<file path="config.mk">
export PLATFORM = ihp-sg13g2
export DESIGN_NAME = ccr_branch_unit
export DESIGN_NICKNAME = d
export VERILOG_FILES = /design/src/rtl/ccr_branch_unit.sv
export SDC_FILE = /design/constraint.sdc
export NUM_CORES = 1
export LEC_CHECK = 0
export BUFFER_PORTS_ARGS = -buffer_cell sg13g2_buf_2
export CORE_MARGIN = 18
export CORE_UTILIZATION = 35
export CTS_CLUSTER_DIAMETER = 200
export DETAILED_ROUTE_END_ITERATION = 10
export SLEW_MARGIN = 20
export SYNTH_ARGS = -nofsm -noshare
export SYNTH_HDL_FRONTEND = slang
export SYNTH_SLANG_ARGS = --single-unit
</file>
<file path="constraint.sdc">
create_clock -name clk -period 2.65 [get_ports clk]
set_clock_uncertainty 0.15 [all_clocks]
set_input_delay 0.1325 -clock clk [delete_from_list [all_inputs] [get_ports clk]]
set_output_delay 0.1325 -clock clk [all_outputs]
set_load 0.02 [all_outputs]
</file>
<file path="src/rtl/ccr_branch_unit.sv">
// rtl/ccr_branch_unit.sv - condition-code register, interrupt shadow and branch resolution unit.
// Conditions are evaluated on the registered CCR; a taken branch emits a one-cycle redirect/flush pulse.
module ccr_branch_unit (
    input  logic        clk,
    input  logic        rst_n,
    input  logic [2:0]  alu_flags,
    input  logic        flags_we,
    input  logic        setc,
    input  logic        clrc,
    input  logic [2:0]  jmp_type,
    input  logic [15:0] target,
    input  logic        int_save,
    input  logic        rti_restore,
    input  logic        stall,
    output logic [2:0]  ccr,
    output logic        branch_taken,
    output logic [15:0] branch_pc,
    output logic        flush,
    output logic        shadow_valid,
    output logic        nest_err
);

    typedef enum logic {
        ST_RUN   = 1'b0,
        ST_FLUSH = 1'b1
    } state_t;

    state_t      state_q, state_d;
    logic [2:0]  ccr_q, ccr_d;
    logic [2:0]  shadow_q, shadow_d;
    logic        shadow_valid_q, shadow_valid_d;
    logic        nest_err_q, nest_err_d;
    logic        branch_taken_q, branch_taken_d;
    logic        flush_q, flush_d;
    logic [15:0] branch_pc_q, branch_pc_d;

    logic        cond;
    logic        taken;
    logic [2:0]  clr_mask;

    always_comb begin
        state_d        = state_q;
        ccr_d          = ccr_q;
        shadow_d       = shadow_q;
        shadow_valid_d = shadow_valid_q;
        nest_err_d     = nest_err_q;
        branch_taken_d = branch_taken_q;
        flush_d        = flush_q;
        branch_pc_d    = branch_pc_q;
        cond           = 1'b0;
        taken          = 1'b0;
        clr_mask       = 3'b000;

        case (jmp_type)
            3'b001: begin cond = ccr_q[0]; clr_mask = 3'b001; end
            3'b010: begin cond = ccr_q[1]; clr_mask = 3'b010; end
            3'b011: begin cond = ccr_q[2]; clr_mask = 3'b100; end
            3'b100: cond = 1'b1;
            default: cond = 1'b0;
        endcase

        if (!stall) begin
            // The instruction seen in FLUSH is on the wrong path, so its jump is dropped.
            taken          = (state_q == ST_RUN) && cond;
            branch_taken_d = taken;
            flush_d        = taken;
            state_d        = taken ? ST_FLUSH : ST_RUN;
            if (taken) begin
                branch_pc_d = target;
            end

            // Apply CCR writers lowest priority first so higher ones overwrite.
            if (taken) begin
                ccr_d = ccr_q & ~clr_mask;
            end
            if (clrc) begin
                ccr_d[2] = 1'b0;
            end
            if (setc) begin
                ccr_d[2] = 1'b1;
            end
            if (flags_we) begin
                ccr_d = alu_flags;
            end
            if (rti_restore && shadow_valid_q) begin
                ccr_d = shadow_q;
            end

            // A simultaneous save wins the valid bit: the restore consumes the old shadow first.
            if (int_save) begin
                shadow_d       = ccr_q;
                shadow_valid_d = 1'b1;
                if (shadow_valid_q) begin
                    nest_err_d = 1'b1;
                end
            end else if (rti_restore && shadow_valid_q) begin
                shadow_valid_d = 1'b0;
            end
        end
    end

    always_ff @(posedge clk or negedge rst_n) begin
        if (!rst_n) begin
            state_q        <= ST_RUN;
            ccr_q          <= 3'b000;
            shadow_q       <= 3'b000;
            shadow_valid_q <= 1'b0;
            nest_err_q     <= 1'b0;
            branch_taken_q <= 1'b0;
            flush_q        <= 1'b0;
            branch_pc_q    <= 16'h0000;
        end else begin
            state_q        <= state_d;
            ccr_q          <= ccr_d;
            shadow_q       <= shadow_d;
            shadow_valid_q <= shadow_valid_d;
            nest_err_q     <= nest_err_d;
            branch_taken_q <= branch_taken_d;
            flush_q        <= flush_d;
            branch_pc_q    <= branch_pc_d;
        end
    end

    assign ccr          = ccr_q;
    assign branch_taken = branch_taken_q;
    assign branch_pc    = branch_pc_q;
    assign flush        = flush_q;
    assign shadow_valid = shadow_valid_q;
    assign nest_err     = nest_err_q;

endmodule

</file>
==> flow_summary.ini, run 1 <==
[outcome]
status = completed

[finish]
finalNonFillerCells = 173
area.growth.synth_to_final_pct = 39.6
n_antenna_cell = 0
layout-drive-gt1-share = 0.358
n_fill_cell = 339
fin_nets = 202

[floorplan]
initial_core_util = 0.359
ios = 53
dieWidth_um = 113
die_h_um = 113
coreArea_um2 = 5770
row_count = 20
taps = 0
die_area_um2 = 12800

[worst_setup_path]
critPathMaxFanout = 8
slowest_delay_ps = 260
cp_top_family = buffers and inverters
worstPathArrival_ps = 1260
critPathCaptureType = register
cp.required_ps = 2580
critPathKind = reg2reg
start_kind = register
slowest_stage = buf_1
worstPathCellList = nor2b_1, a22oi_1, a21oi_2, buf_1, mux2_1
worst-path-buf-inv = 1

[yosys]
netlist.top_cell.by_area = dfrbpq_1
synth.most_common_cell = dfrbpq_1
yosys_warnings = 1
synth_nets = 124
yosysUniqueCellTypes = 21
netlist.area_leader.share = 0.591
syn_area_um2 = 2070
synth_seq_cells = 25
synth.avg_cell_area_um2 = 22.0
yosys-top-cells-count = 25 x dfrbpq_1, 20 x mux2_1, 7 x nand3_1, 7 x o21ai_1, 5 x inv_1
synth_ff_type = dfrbpq_1
synthTopCellsByArea = dfrbpq_1 59%, mux2_1 18%, nand3_1 3.1%
syn_inst = 94
ys_seq_area_frac = 0.591

[route]
drtAntennaViolNets = 0
wl_per_cell_um = 25.9
drt-pass1-iter-count = 4
wirelength_um = 4490
via_per_inst = 5.31
vias = 918
drc_errors = 0
drt_iter0_drc = 40

[cts]
cts_buffer_depth = 2
cts_setup_buffers = 0
cts-root-buf = buf_4
clk_pin_slew_worst_paths_ps = 50
htreeDepth = 2
cts_tree = built
cts.sinks = 25
cts_hold_buf = 17
cts-buffers-inserted = 5
clock_latency_ps = 190
ctsResizeCount = 0

[global_route]
grt_pass1_wl_um = 6960
first_global_vias = 1025
grt_remaining_overflow = 0
grt_usage = 0.0512
grt_max_degree = 9
antenna_found_initial = 0

[sta]
fin_setup_tns_ps = 0
maxSlewViolCount = 0
rsz0062_at_grt = false
whs_ps = 35.8
setup_slack_ps = 1320
finalHoldViolCount = 0
finalCriticalPeriod_ps = 1330
setup_violations = 0
worst_pin_slew_ps = 234
slew_headroom = 0.907
period_share = 0.503
fmax_mhz = 750
drv_fanout = 0

[flow_run]
maxCapViolCount = 0

[pwr]
total_power_uw = 1310
p_leak_uw = 0.199
max-vdd-ir-drop_uv = 1900
power_density_nw_per_um2 = 454

[placed_design]
place.gp.congestion = 0.510
pre_cts_ws_ps = 1300
dp.final_hpwl_um = 3510
placed_cells = 148
port_buffers = 52

[min_path]
hp-class = in2reg
## kinds of logic (layout without fill, tap and decap cells)
group / Yosys count / count (layout) / synth area share
DFF: 25 / 25 / 0.591
and+or+nand+nor: 26 / 26 / 0.116
buffers and inverters: 8 / 87 / 0.0394
muxes: 21 / 21 / 0.185
AOI/OAI and AO/OA: 14 / 14 / 0.0683
## metal layers
metal | global-route usage | up-vias | wire length (µm)
Metal1 | - | 506 | -
Metal4 | 0 | 0 | 33
Metal5 | 0 | - | 0
Metal2 | 0.132 | 400 | 2540
Metal3 | 0.0791 | 12 | 1910
## flip-flops by register name, summed over array words and instances (netlist names)
register and cells:
shadow_valid 1, shadow_q 3, state_q 1, nest_err 1
branch_pc 16, ccr 3
## cell type report
type | count | area, µm² | area share
clock inverter | 3 | 16.3 | 0.00565
clock buffer | 5 | 72.6 | 0.0251
timing repair buffer | 74 | 786 | 0.272
sequential | 25 | 1220 | 0.423
multi-input combinational | 61 | 766 | 0.265
inverter | 5 | 27.2 | 0.00941
## worst reg2reg max path, stage delays in order, from the launching register on
cell	delay, ps
dfrbpq_1	220
nor2b_1	120
a22oi_1	70
a21oi_2	170
buf_1	260
mux2_1	220
## path summary, 6_finish.rpt
path	to	from	cells after the start	slack (ps)
worst max-delay path	branch_pc[15]$_DFFE_PN0P_	ccr[0]$_DFFE_PN0P_	5	1320
worst min-delay path	state_q$_DFFE_PN0N_	stall	2	40
worst max register to register	branch_pc[15]$_DFFE_PN0P_	ccr[0]$_DFFE_PN0P_	5	1320
worst min register to register	nest_err$_DFFE_PN0P_	nest_err$_DFFE_PN0P_	1	140
max in group asynchronous	branch_pc[8]$_DFFE_PN0P_	rst_n	4	1470
min in group asynchronous	shadow_q[2]$_DFFE_PN0P_	rst_n	2	350
## power by group
group | internal (µW) | switching [µW]
registers | 726 | 62.5
clock network | 73.1 | 79.3
logic | 194 | 179
total | 993 | 321
## metrics by stage
step	utilization	area, µm²
after floorplan	-	2070
after global placement	0.438	2530
after detailed placement	0.438	2530
after CTS	0.501	2890
after global routing	0.501	2890
final	0.501	2890
## cells in the final DEF (no fill, tap or decap)
master         instances
a21oi_1                3
buf_1                  5
nor3_1                 1
o21ai_1                7
buf_2                 52
a21oi_2                1
or2_1                  2
a21o_1                 2
dlygate4sd3_1         17
mux2_2                 1
nor2b_2                2
nor2_1                 4
nand3_1                7
nor2b_1                1
nand2b_1               4
a22oi_1                1
dfrbpq_1              25
nand2_1                2
inv_1                  8
nand2_2                1
mux2_1                20
buf_4                  5
nand3b_1               2
No activity file was read; power rests on OpenSTA's default activity.
==> inputs of run 2 (changes only) <==
- ABC_AREA: unset -> 1
- clock period: 2.65 -> 1.4 ns (I/O delays scaled with it)
==> flow_summary.ini, run 2 <==
[outcome]
status = completed

[global_route]
grt_max_degree = 9
grt_remaining_overflow = 0
first_global_vias = 1172
grt_usage = 0.0495
grt_pass1_wl_um = 7350
antenna_found_initial = 0

[yosys]
netlist.area_leader.share = 0.557
syn_area_um2 = 2200
yosysUniqueCellTypes = 20
synth_seq_cells = 25
netlist.top_cell.by_area = dfrbpq_1
synth.most_common_cell = nand2_1
yosys_warnings = 1
syn_inst = 139
synth_ff_type = dfrbpq_1
yosys-top-cells-count = 33 x nand2_1, 25 x dfrbpq_1, 25 x inv_1
ys_seq_area_frac = 0.557
synthTopCellsByArea = dfrbpq_1 56%, nand2_1 11%, o21ai_1 9.1%
synth.avg_cell_area_um2 = 15.8
synth_nets = 169

[floorplan]
dieWidth_um = 115
row_count = 20
ios = 53
taps = 0
die_h_um = 115
coreArea_um2 = 5950
die_area_um2 = 13300
initial_core_util = 0.370

[route]
drtAntennaViolNets = 0
drt_iter0_drc = 83
via_per_inst = 5.05
vias = 1127
drc_errors = 0
drt-pass1-iter-count = 2
wl_per_cell_um = 21.3
wirelength_um = 4740

[sta]
drv_fanout = 0
rsz0062_at_grt = false
period_share = 0.826
fmax_mhz = 865
slew_headroom = 0.910
finalHoldViolCount = 0
worst_pin_slew_ps = 226
maxSlewViolCount = 0
setup_violations = 0
finalCriticalPeriod_ps = 1160
setup_slack_ps = 244
fin_setup_tns_ps = 0

[pwr]
clock_power_share = 0.131
internal_power_uw = 1650
power_density_nw_per_um2 = 715
combPwrFrac = 0.249
max-vdd-ir-drop_uv = 11500
p_switching_uw = 527
power_frac_seq = 0.620
p_sw_frac = 0.242
p_leak_uw = 0.206

[worst_setup_path]
slowest_stage = dfrbpq_1
worstPathArrival_ps = 1060
start_kind = register
r2r-end = branch_pc[11]$_DFFE_PN0P_
critPathCaptureType = register
cp.required_ps = 1310
r2r_cells = 7
r2r-start = ccr[1]$_DFFE_PN0P_
critPathMaxFanout = 8
reg2reg_slack_ps = 240
slowest_delay_ps = 210
worstPathCellList = inv_1, nor3_1, nor2_1, nand2_2, nand2_2, buf_1, o21ai_1
crit_top_cell = nand2_2
critPathKind = reg2reg

[cts]
clock_latency_ps = 190
ctsResizeCount = 0
cts_setup_buffers = 0
cts-root-buf = buf_4
htreeDepth = 2
clk_pin_slew_worst_paths_ps = 50
cts_tree = built
cts.sinks = 25
cts-buffers-inserted = 5
cts_buffer_depth = 2

[finish]
finalNonFillerCells = 223
layout-drive-gt1-share = 0.278
largest_register_ffs = 16
area.growth.synth_to_final_pct = 38.4
finalInstanceArea_um2 = 3040
layout_commonest_cell = buf_2
fin_nets = 252
layout_common_cells = 52 x buf_2, 33 x nand2_1, 28 x inv_1
n_antenna_cell = 0

[placed_design]
port_buffers = 52
placed_cells = 195
placed_area_um2 = 2630
place.gp.congestion = 0.552
pre_cts_ws_ps = 259
dp.final_hpwl_um = 3560

[flow_run]
maxCapViolCount = 0

[min_path]
hold_start = clrc
hold_depth = 6
hp-class = in2reg
whs_endpoint = ccr[2]$_DFFE_PN0P_
[run 2: stage by stage]
stage               power (µW)  utilization  hold WS (ps)
floorplan                 1640            -          17.0
global placement          1870        0.441          94.5
detailed placement        1880        0.441          97.0
CTS                       2200        0.511          34.7
global route              2290        0.511          52.3
finish                    2180        0.511          36.6
[run 2: critical path, delay by kind of cell, from the launching register on]
kind / cells / cell delay [ps]
AND/OR/NAND/NOR: 4 / 320
buffers and inverters: 2 / 240
flip-flops: 1 / 210
AO/OA/AOI/OAI: 1 / 110
[run 2: how the worst max path moves through the flow]
stage / startpoint / end / slack [ps] / cells after the start
after detailed placement: ccr[1]$_DFFE_PN0P_ / branch_pc[13]$_DFFE_PN0P_ / 260 / 7
after global placement: ccr[1]$_DFFE_PN0P_ / branch_pc[11]$_DFFE_PN0P_ / 270 / 7
final: ccr[1]$_DFFE_PN0P_ / branch_pc[11]$_DFFE_PN0P_ / 240 / 7
after CTS: ccr[1]$_DFFE_PN0P_ / branch_pc[11]$_DFFE_PN0P_ / 250 / 7
after floorplan: ccr[1]$_DFFE_PN0P_ / branch_pc[10]$_DFFE_PN0P_ / 350 / 9
after global routing: ccr[1]$_DFFE_PN0P_ / branch_pc[2]$_DFFE_PN0P_ / 140 / 7
[run 2: cell families (layout without fill, tap and decap cells)]
kind of cell | after synthesis | after routing | share of synthesized area
AO/OA/AOI/OAI | 24 | 24 | 0.101
buffers and inverters | 31 | 115 | 0.115
flip-flops | 25 | 25 | 0.557
multiplexers | 2 | 2 | 0.0165
AND/OR/NAND/NOR | 57 | 57 | 0.210
[run 2: power groups by stage]
stage / combinational [µW] / clock (µW) / sequential (µW)
2_1_floorplan: 177 / 0 / 1460
3_3_place_gp: 513 / 0 / 1360
3_5_place_dp: 521 / 0 / 1360
4_1_cts: 548 / 301 / 1350
5_1_grt: 594 / 327 / 1370
6_report: 541 / 286 / 1350
[run 2: layer usage]
metal / vias to the layer above / global-route usage / wire length, µm
Metal2: 500 / 0.112 / 2300
Metal3: 8 / 0.0886 / 2410
Metal5: - / 0 / 0
Metal1: 619 / - / -
Metal4: 0 / 0 / 35
[run 2: what timing repair did]
action,4_1_cts,5_1_grt
endpoints found under the setup margin,0,0
endpoints found under the hold margin,21,0
hold buffers,20,0
[run 2: final cells by class]
class                      count  area (µm²)
inverter                      26         143
timing repair buffer          81         864
clock buffer                   5        72.6
multi-input combinational     83         722
sequential                    25        1220
fill                         327        2910
clock inverter                 3        16.3
